`src/rtl/pll_reset_sequencer.sv`:
```
// Staged reset release after PLL lock: RAM first, then cache/decoder, then CPU.
// Any loss of synchronised lock drops every reset back to asserted.
module pll_reset_sequencer #(
  parameter int SYNC_STAGES   = 2,
  parameter int STABLE_CYCLES = 1024,
  parameter int STAGE_GAP     = 16,
  parameter int RAM_TIMEOUT   = 65535
) (
  input  logic       clock,
  input  logic       reset,
  input  logic       pll_locked,
  input  logic       ram_init_done,
  output logic       rst_ram,
  output logic       rst_cache,
  output logic       rst_cpu,
  output logic       ready,
  output logic       ram_timeout,
  output logic [7:0] lock_loss_count
);

  localparam int MAX_AB  = (STABLE_CYCLES > STAGE_GAP) ? STABLE_CYCLES : STAGE_GAP;
  localparam int MAX_CNT = (MAX_AB > RAM_TIMEOUT) ? MAX_AB : RAM_TIMEOUT;
  localparam int CNT_W   = $clog2(MAX_CNT + 1);

  localparam logic [CNT_W-1:0] STABLE_LAST = CNT_W'(STABLE_CYCLES - 1);
  localparam logic [CNT_W-1:0] GAP_LAST    = CNT_W'(STAGE_GAP - 1);
  localparam logic [CNT_W-1:0] RAM_LAST    = CNT_W'(RAM_TIMEOUT - 1);
  localparam logic [CNT_W-1:0] CNT_ZERO    = {CNT_W{1'b0}};
  localparam logic [CNT_W-1:0] CNT_ONE     = CNT_W'(1);

  typedef enum logic [2:0] {
    WAIT_LOCK = 3'd0,
    STABLE    = 3'd1,
    RAM_INIT  = 3'd2,
    CACHE_GAP = 3'd3,
    RUN       = 3'd4
  } stateT;

  stateT                   stateR;
  stateT                   nextStateS;
  logic [CNT_W-1:0]        cntR;
  logic [CNT_W-1:0]        cntNextS;
  logic [SYNC_STAGES-1:0]  syncR;
  logic                    lockS;
  logic                    timeoutHitS;
  logic                    lossS;
  logic                    rstRamS;
  logic                    rstCacheS;
  logic                    rstCpuS;
  logic                    readyS;

  assign lockS = syncR[SYNC_STAGES-1];
  assign lossS = (stateR != WAIT_LOCK) && !lockS;

  // Lock synchroniser, state register and shared counter
  always_ff @(posedge clock or posedge reset) begin
    if (reset) begin
      syncR  <= {SYNC_STAGES{1'b0}};
      stateR <= WAIT_LOCK;
      cntR   <= CNT_ZERO;
    end else begin
      syncR  <= {syncR[SYNC_STAGES-2:0], pll_locked};
      stateR <= nextStateS;
      cntR   <= cntNextS;
    end
  end

  // Next-state and counter logic; lock loss outranks every other exit
  always_comb begin
    nextStateS  = stateR;
    cntNextS    = cntR + CNT_ONE;
    timeoutHitS = 1'b0;
    case (stateR)
      WAIT_LOCK: begin
        cntNextS = CNT_ZERO;
        if (lockS) nextStateS = STABLE;
        else       nextStateS = WAIT_LOCK;
      end
      STABLE: begin
        if (!lockS) begin
          nextStateS = WAIT_LOCK;
          cntNextS   = CNT_ZERO;
        end else if (cntR == STABLE_LAST) begin
          nextStateS = RAM_INIT;
          cntNextS   = CNT_ZERO;
        end else begin
          nextStateS = STABLE;
        end
      end
      RAM_INIT: begin
        if (!lockS) begin
          nextStateS = WAIT_LOCK;
          cntNextS   = CNT_ZERO;
        end else if (ram_init_done) begin
          nextStateS = CACHE_GAP;
          cntNextS   = CNT_ZERO;
        end else if (cntR == RAM_LAST) begin
          nextStateS  = CACHE_GAP;
          cntNextS    = CNT_ZERO;
          timeoutHitS = 1'b1;
        end else begin
          nextStateS = RAM_INIT;
        end
      end
      CACHE_GAP: begin
        if (!lockS) begin
          nextStateS = WAIT_LOCK;
          cntNextS   = CNT_ZERO;
        end else if (cntR == GAP_LAST) begin
          nextStateS = RUN;
          cntNextS   = CNT_ZERO;
        end else begin
          nextStateS = CACHE_GAP;
        end
      end
      RUN: begin
        cntNextS = CNT_ZERO;
        if (!lockS) nextStateS = WAIT_LOCK;
        else        nextStateS = RUN;
      end
      default: begin
        nextStateS = WAIT_LOCK;
        cntNextS   = CNT_ZERO;
      end
    endcase
  end

  // Output decode from the upcoming state
  always_comb begin
    rstRamS   = 1'b1;
    rstCacheS = 1'b1;
    rstCpuS   = 1'b1;
    readyS    = 1'b0;
    case (nextStateS)
      WAIT_LOCK, STABLE: begin
        rstRamS = 1'b1;
      end
      RAM_INIT: begin
        rstRamS = 1'b0;
      end
      CACHE_GAP: begin
        rstRamS   = 1'b0;
        rstCacheS = 1'b0;
      end
      RUN: begin
        rstRamS   = 1'b0;
        rstCacheS = 1'b0;
        rstCpuS   = 1'b0;
        readyS    = 1'b1;
      end
      default: begin
        rstRamS = 1'b1;
      end
    endcase
  end

  // Registered outputs, so they move on the same edge as the state change
  always_ff @(posedge clock or posedge reset) begin
    if (reset) begin
      rst_ram         <= 1'b1;
      rst_cache       <= 1'b1;
      rst_cpu         <= 1'b1;
      ready           <= 1'b0;
      ram_timeout     <= 1'b0;
      lock_loss_count <= 8'd0;
    end else begin
      rst_ram   <= rstRamS;
      rst_cache <= rstCacheS;
      rst_cpu   <= rstCpuS;
      ready     <= readyS;
      if (timeoutHitS) ram_timeout <= 1'b1;
      if (lossS && (lock_loss_count != 8'd255)) lock_loss_count <= lock_loss_count + 8'd1;
    end
  end

endmodule

```
`config.mk`:
```
export PLATFORM = asap7
export DESIGN_NAME = pll_reset_sequencer
export DESIGN_NICKNAME = d
export VERILOG_FILES = /design/src/rtl/pll_reset_sequencer.sv
export SDC_FILE = /design/constraint.sdc
export NUM_CORES = 1
export LEC_CHECK = 0
export BUFFER_PORTS_ARGS = -buffer_cell BUFx2_ASAP7_75t_R
export CAP_MARGIN = 10
export CORE_UTILIZATION = 55
export CORNER = WC
export DETAILED_ROUTE_END_ITERATION = 7
export PLACE_DENSITY = 0.78
export SLEW_MARGIN = 40
export SYNTH_ARGS = -nofsm -noshare
export SYNTH_HDL_FRONTEND = slang
export SYNTH_SLANG_ARGS = --single-unit
```
`constraint.sdc`:
```
# times in ps, capacitances in fF
create_clock -name clock -period 1420 [get_ports clock]
set_input_delay 71 -clock clock [delete_from_list [all_inputs] [get_ports clock]]
set_output_delay 71 -clock clock [all_outputs]
set_load 1 [all_outputs]
```
==> results.cfg, run 1 <==
[cells_and_area]
final_area_sq_um = 28.74
syn2layout_area_growth_pct = 18.02
drive_gt1_share_pct = 25.82
instances_no_fill = 261
final_util_pct = 67.32
nets = 216
antenna_cells = 0

[clock_network]
cts_made_buffers = 5
cts_tree = built
clock_sinks = 33
cts-root-buf = BUFx2
cts_setup_buffers = 0
worstSkewPairLatency_ps = 76
ctsLongestPathBuffers = 2
cts-htree-levels = 2
path_clk_slew_ps = 43

[timing]
max_freq_ghz = 1.909
min_period_ps = 523.9
hold_violations = 0
whs_ps = 16.92
tightest_slew_ps = 149.7
finalClockSkew_ps = 8.464
rsz0062_at_grt = no
maxSlewViolCount = 0
final.setup.tns_ps = 0
timing.final.ws_setup_ps = 896.1
fin_crit_sh_pct = 36.90
setup_violations = 0
relSlewSlack_pct = 53.22

[floorplanning]
ioPinCount = 17
dieArea_sq_um = 74.87
rows = 24
core_sq_um = 42.69
die_h_microns = 8.653
initial_core_util_pct = 57.04
die-width_microns = 8.653

[critical_path]
cp.required_ps = 1470
worst_setup_path_start_kind = flop
endpoint_kind = flop
crit_type = flop to flop
critPathMaxFanout = 7
worstPathArrival_ps = 574

[logic_synthesis]
synth.top_cell.area_share_pct = 51.38
netlist_area_sq_um = 24.35
ys_ff_latch = 33
synth_cells = 159
netlist.top_cell.by_area = DFFASRHQNx1
synth_area_leaders = DFFASRHQNx1, OR3x1, OAI21x1, INVx1, NAND2x1
synth_cell_type_count = 27
avgSynthCellArea_sq_um = 0.1531
seq_area_frac_synth_pct = 51.38
ys_warn_count = 1

[routing]
antenna_left = 0
dr.pass1.iters = 2
drt_iter0_markers = 31
vias = 1531
drcViolationCount = 0
wire_per_inst_microns = 1.425
routed_via_density = 5.866
drt-total-wl_microns = 372

[global_route]
first_global_vias = 1503
globalRouteOverflowTotal = 0
grt_usage_pct = 6.712
grt_first_pass_wirelength_microns = 658
grt_max_degree = 34

[power_and_ir_drop]
p_per_area_nw_per_um2 = 1533
power.leakage_nw = 275.8
ir_drop_mv = 0.3841
power_mw = 0.04405

[flow_run]
cap_violations = 0

[place]
port_buffers = 16
placedCellCount = 252
hpwl_microns = 273.6
gp_congestion = 0.4970
place_area_sq_um = 27.98
pre_cts_ws_ps = 899.8

[worst_hold_path]
worstHoldPathType = input pin to flop

[outcome]
outcome = finished clean
[final cells by class]
cell class	count	area, sq um
well taps	48	1.400
flip-flops and latches	33	12.51
clock buffers	7	0.6124
repair buffers	17	1.239
multi-input cells	99	10.42
inverters	23	1.035
clock inverters	1	0.07290
fillers	237	13.95
tie cells	33	1.443
[cell usage in the layout, fill, tap and decap left out, types with 2 or more instances in the layout]
cell type | netlist | final
OA21x2 | 3 | 3
TIEHIx1 | 1 | 33
NOR3x1 | 2 | 2
INVx3 | 0 | 2
BUFx2 | 1 | 23
AND2x2 | 10 | 10
NOR2x1 | 4 | 4
AND4x1 | 5 | 5
DFFASRHQNx1 | 33 | 33
OR2x2 | 2 | 2
AO21x1 | 4 | 4
XOR2x2 | 5 | 5
AND3x1 | 10 | 10
INVx1 | 23 | 22
OR3x1 | 14 | 14
NAND2x1 | 11 | 11
OR4x1 | 6 | 6
OR4x2 | 4 | 4
XNOR2x2 | 3 | 3
OAI21x1 | 9 | 9
[power by group]
| group | total (mW) | leakage [nW] | internal, mW | switching, mW |
|---|---|---|---|---|
| Combinational | 0.0111 | 196 | 0.00569 | 0.00520 |
| Sequential | 0.0207 | 70.1 | 0.0179 | 0.00268 |
| Clock | 0.0123 | 10.0 | 0.00541 | 0.00686 |
| Total | 0.0441 | 276 | 0.0290 | 0.0147 |
[synthesized netlist by cell type, drive strengths merged]
| master | number |
|---|---|
| AND2 | 10 |
| AND3 | 10 |
| AND4 | 5 |
| AND5 | 1 |
| AO21 | 4 |
| AO211 | 1 |
| AOI21 | 1 |
| AOI211 | 1 |
| AOI22 | 1 |
| BUF | 3 |
| DFFASRHQN | 33 |
| INV | 23 |
| NAND2 | 11 |
| NAND3 | 1 |
| NOR2 | 4 |
| NOR3 | 2 |
| OA21 | 3 |
| OAI21 | 9 |
| OR2 | 3 |
| OR3 | 14 |
| OR4 | 10 |
| TIEHI | 1 |
| XNOR2 | 3 |
| XOR2 | 5 |
[critical path: stages, from the launching register on]
cell	delay (ps)
DFFASRHQNx1	138
OR4x2	99
OR4x2	94
OR4x2	83
XOR2x2	56
AND2x2	30
[path summary, 6_finish.rpt]
path	start	end	slack [ps]	depth (start not counted)
worst max-delay path	cntR[0]	cntR[13]	896	5
worst min-delay path	pll_locked	syncR[0]	17	2
worst max register to register	cntR[0]	cntR[13]	896	5
worst min register to register	syncR[0]	syncR[1]	63	1
max in group asynchronous	reset	rst_cpu	1316	2
min in group asynchronous	reset	lock_loss_count[6]	21	2
[routing by layer]
metal  track usage, %  wire length (microns)  vias to the layer above
M1                  -                      -                      605
M4              2.504                     25                       15
M7                  0                      0                        -
M3              13.55                    195                       68
M5              2.166                     10                        0
M2              14.58                    140                      843
M6                  0                      0                        0
[flip-flops by register name, indices dropped and copies added, names as in the netlist]
| signal | flops |
|---|---|
| rst_ram | 1 |
| stateR | 2 |
| syncR | 2 |
| rst_cpu | 1 |
| ready | 1 |
| lock_loss_count | 8 |
| cntR | 16 |
| rst_cache | 1 |
| ram_timeout | 1 |
[repair_timing]
action	in CTS	in global routing
endpoints found under the hold margin	1	0
setup endpoints to repair	0	0
gates resized for setup	0	0
hold buffers	1	0
[kinds of logic after synthesis]
kind of cell,share of synthesized area (%)
and+or+nand+nor,27.78
other,0.1796
xor gates and xnor gates,5.269
buffers and inverters,5.629
DFF,51.38
AOI/OAI and AO/OA,9.760
Power figures use the tool's default switching activity.
==> run 2: changes to the inputs <==
- clock period: 1420 -> 530 ps (I/O delays scaled with it)
==> run 2 against run 1 <==
Effect of this change: final cell count rose by 3.4%; critical path depth stayed put; clock power grew to 3.4 times the previous value.
==> results.cfg, run 2 (synthesis gave the netlist of run 1 again) <==
[outcome]
outcome = finished clean

[floorplanning]
dieArea_sq_um = 74.87
core_sq_um = 42.69
initial_core_util_pct = 57.04
die-width_microns = 8.653
rows = 24
die_h_microns = 8.653
ioPinCount = 17

[global_route]
globalRouteOverflowTotal = 0
grt_first_pass_wirelength_microns = 666
first_global_vias = 1550
grt_max_degree = 34
grt_usage_pct = 6.851

[cells_and_area]
nFillCells = 234
drive_gt1_share_pct = 28.83
antenna_cells = 0
seq_area_sq_um = 12.51
final_cell_mix = DFFASRHQNx1, TIEHIx1, BUFx2
reg.largest.list = cntR x16, lock_loss_count x8
nets = 225
largest_reg_flops = 16
syn2layout_area_growth_pct = 21.67
regMostFlops = cntR
final_util_pct = 69.40
multi_input_area_sq_um = 10.42

[power_and_ir_drop]
p_sw_share_pct = 30.96
power_mw = 0.1270
p_per_area_nw_per_um2 = 4287
ir_drop_mv = 1.178
seqPwrFrac_pct = 42.8
internal_power_mw = 0.08740
power.leakage_nw = 291.7
power.switching_mw = 0.03933
pwr-share-clk_pct = 33.0
p_comb_share_pct = 24.2

[critical_path]
cp_common_cell = OR4x2
slowest_stage = DFFASRHQNx1
critPathMaxFanout = 7
critPathBufInv = 0
max_stage_delay_ps = 129
endpoint_kind = flop
crit_type = flop to flop
worstPathArrival_ps = 548
worst_setup_path_start_kind = flop
critPathTopFamily = simple AND/OR/NAND/NOR gates
path_cells = OR4x2 > OR4x2 > OR4x2 > XOR2x2 > AND2x2
cp.required_ps = 578

[clock_network]
cts_setup_buffers = 0
cts_tree = built
worstSkewPairLatency_ps = 75
clock_sinks = 33
cts-root-buf = BUFx2
path_clk_slew_ps = 46
cts-htree-levels = 2
ctsLongestPathBuffers = 2
cts_made_buffers = 5

[place]
port_buffers = 16
hpwl_microns = 293.3
gp_congestion = 0.4962
pre_cts_ws_ps = 39.27

[timing]
fin_crit_sh_pct = 94.34
hold_violations = 0
maxSlewViolCount = 0
max_freq_ghz = 2.000
finalClockSkew_ps = 6.955
relSlewSlack_pct = 52.69
rsz0062_at_grt = no
timing.final.ws_setup_ps = 29.99
whs_ps = 5.120
tightest_slew_ps = 151.4
setup_violations = 0
min_period_ps = 500.0
final.setup.tns_ps = 0

[routing]
drt_iter0_markers = 43
drcViolationCount = 0
wire_per_inst_microns = 1.419
vias = 1626
antenna_left = 0
drt-total-wl_microns = 383
routed_via_density = 6.022
dr.pass1.iters = 3

[worst_hold_path]
worstHoldPathType = input pin to async pin

[flow_run]
cap_violations = 0
[run 2: final cells by class]
| cell class | instances | area share (%) |
|---|---|---|
| Clock buffer | 8 | 3.100 |
| Inverter | 23 | 3.494 |
| Multi-Input combinational cell | 99 | 35.19 |
| Sequential cell | 33 | 42.22 |
| Tap cell | 48 | 4.724 |
| Tie cell | 33 | 4.872 |
| Timing Repair Buffer | 26 | 6.398 |
[run 2: worst paths after layout]
kind | from | endpoint | slack [ps] | depth (start not counted)
max | cntR[2] | cntR[13] | 30 | 5
min | reset | lock_loss_count[5] | 5 | 3
max reg2reg | cntR[2] | cntR[13] | 30 | 5
min reg2reg | syncR[0] | syncR[1] | 62 | 1
max in group asynchronous | reset | rst_ram | 440 | 3
min in group clock | ram_init_done | ram_timeout | 10 | 4
[run 2: worst min-delay path: cells and delay by family]
| family | cells | cell delay (ps) |
|---|---|---|
| buffers and inverters | 3 | 110 |
[run 2: metrics by stage]
stage / area [sq um] / cells
floorplan: 25.75 / 191
global placement: 28.33 / 257
detailed placement: 28.34 / 257
CTS: 29.63 / 270
global route: 29.63 / 270
finish: 29.63 / 270
[run 2: what timing repair did]
item | 4_1_cts | 5_1_grt
resized for setup | 0 | 0
hold endpoints to repair | 33 | 0
hold buffers | 5 | 0
[run 2: power by group through the flow]
stage | Clock, mW | Sequential, mW | Combinational (mW)
2_1_floorplan | 0 | 0.0548 | 0.0232
3_3_place_gp | 0 | 0.0553 | 0.0298
3_5_place_dp | 0 | 0.0556 | 0.0304
4_1_cts | 0.0426 | 0.0544 | 0.0310
5_1_grt | 0.0445 | 0.0549 | 0.0327
6_report | 0.0419 | 0.0544 | 0.0308
[run 2: routing by layer]
metal  global-route usage, %  part of all wire, %  wire [microns]
M2                     14.52                   38             145
M3                     14.14                   52             200
M4                     2.286                  6.3              24
M5                     2.509                  3.1              12
M6                         0                    0               0
M7                         0                    0               0
==> run 3: changes to the inputs <==
- CORE_ASPECT_RATIO: unset -> 1.1
- CORE_UTILIZATION: 55 -> 45
- PLACE_DENSITY: 0.78 -> 0.67
==> run 3 against run 2 <==
Effect of this change: cell area unchanged; setup slack improved by 15 ps; global-route usage fell by 1.1 points; maximum frequency up 3.0%; highest routed layer unchanged; critical path depth unchanged; wire length down 0.52%; largest cell class unchanged; largest power group unchanged; clock skew shrank 0.80 ps; register-to-register slack improved by 15 ps; non-clock buffer count up 1; via count is 1.4% lower.
==> results.cfg, run 3 (synthesis gave the netlist of run 1 again) <==
[cells_and_area]
syn2layout_area_growth_pct = 21.67
nFillCells = 264
antenna_cells = 0
regMostFlops = cntR
nets = 226
drive_gt1_share_pct = 28.83
final_cell_mix = BUFx2, DFFASRHQNx1, TIEHIx1
largest_reg_flops = 16
final_area_sq_um = 29.63
reg.largest.list = cntR x16, lock_loss_count x8

[clock_network]
cts-htree-levels = 2
ctsLongestPathBuffers = 2
worstSkewPairLatency_ps = 72
cts_tree = built
cts-root-buf = BUFx2
cts_made_buffers = 5
ctsResizeCount = 0
clock_sinks = 33
path_clk_slew_ps = 43

[critical_path]
slowest_stage = DFFASRHQNx1
ff2ff_path_depth = 5
cp.required_ps = 575
crit_type = flop to flop
endpoint_kind = flop
worst_setup_path_start_kind = flop
max_stage_delay_ps = 118
r2r_setup_slack_ps = 45
rr_endpoint = cntR[13]
rr_startpoint = cntR[6]
path_cells = OR4x1 > OR4x2 > OR4x2 > XOR2x2 > AND2x2
critPathMaxFanout = 7
cp_common_cell = OR4x2
worstPathArrival_ps = 530

[global_route]
globalRouteOverflowTotal = 0
grt_max_degree = 34
grt_usage_pct = 5.799
grt_first_pass_wirelength_microns = 665
first_global_vias = 1516

[timing]
setup_violations = 0
rsz0062_at_grt = no
min_period_ps = 485.3
final.setup.tns_ps = 0
fin_crit_sh_pct = 91.56
timing.final.ws_setup_ps = 44.72
tightest_slew_ps = 154.3
finalClockSkew_ps = 6.156
maxSlewViolCount = 0
hold_violations = 0
max_freq_ghz = 2.061
relSlewSlack_pct = 51.77
whs_ps = 9.685

[routing]
drt-total-wl_microns = 381
drt_iter0_markers = 30
routed_via_density = 5.770
drcViolationCount = 0
wire_per_inst_microns = 1.371
dr.pass1.iters = 3
vias = 1604
antenna_left = 0

[place]
port_buffers = 16
pre_cts_ws_ps = 56.87
gp_congestion = 0.5593
hpwl_microns = 280.8
place_area_sq_um = 28.65

[floorplanning]
initial_core_util_pct = 46.24
die-width_microns = 9.013
core_sq_um = 52.66
ioPinCount = 17
die_h_microns = 9.714
rows = 28
dieArea_sq_um = 87.55

[flow_run]
cap_violations = 0

[power_and_ir_drop]
p_per_area_nw_per_um2 = 3925
power_mw = 0.1163
ir_drop_mv = 1.085
power.leakage_nw = 287.2

[worst_hold_path]
worstHoldPathType = input pin to async pin

[outcome]
outcome = finished clean
[run 3: cell count changes in the layout (fill, tap and decap cells not counted)]
| cell | change |
|---|---|
| BUFx2 | +2 |
| BUFx10 | -1 |
| BUFx8 | -1 |
[run 3: worst max path at each step]
stage	cells after the start	start	slack [ps]	endpoint
6_report	5	cntR[6]	45	cntR[13]
5_1_grt	5	cntR[6]	37	cntR[13]
4_1_cts	5	cntR[5]	46	cntR[13]
3_5_place_dp	5	cntR[5]	57	cntR[13]
3_3_place_gp	5	cntR[5]	61	cntR[13]
2_1_floorplan	5	cntR[1]	35	cntR[13]
[run 3: area by class of cell]
type	count	area, sq um	share of cell area [%]
Multi-Input combinational cell	99	10.42	35.19
Sequential cell	33	12.51	42.22
Inverter	23	1.035	3.494
Tie cell	33	1.443	4.872
Clock buffer	7	0.6124	2.067
Tap cell	56	1.633	5.512
Timing Repair Buffer	27	1.968	6.644
[run 3: metal layers]
metal	vias to the layer above	global-route usage, %	wire [microns]
M1	624	-	-
M2	911	12.79	148
M3	55	11.37	197
M4	14	2.272	22
M5	0	2.097	13
M6	0	0	0
M7	-	0	0
[run 3: worst max-delay path, delay by kind of cell, from the launching register on]
| kind | cells | cell delay, ps |
|---|---|---|
| and+or+nand+nor | 4 | 283 |
| DFF | 1 | 118 |
| xor gates and xnor gates | 1 | 55 |
[run 3: metrics by stage]
| step | util (%) | cells |
|---|---|---|
| after floorplan | - | 191 |
| after global placement | 54.37 | 266 |
| after detailed placement | 54.40 | 266 |
| after CTS | 56.26 | 278 |
| after global routing | 56.26 | 278 |
| final | 56.26 | 278 |
[run 3: timing repair]
action	in CTS	in global routing
setup buffers	0	0
hold buffers	5	0
endpoints found under the hold margin	32	0
[run 3: where the power goes]
part	internal, mW	switching, mW	leakage [nW]
registers	0.0481	0.00645	70.1
logic	0.0157	0.0147	208
clock network	0.0139	0.0171	8.96
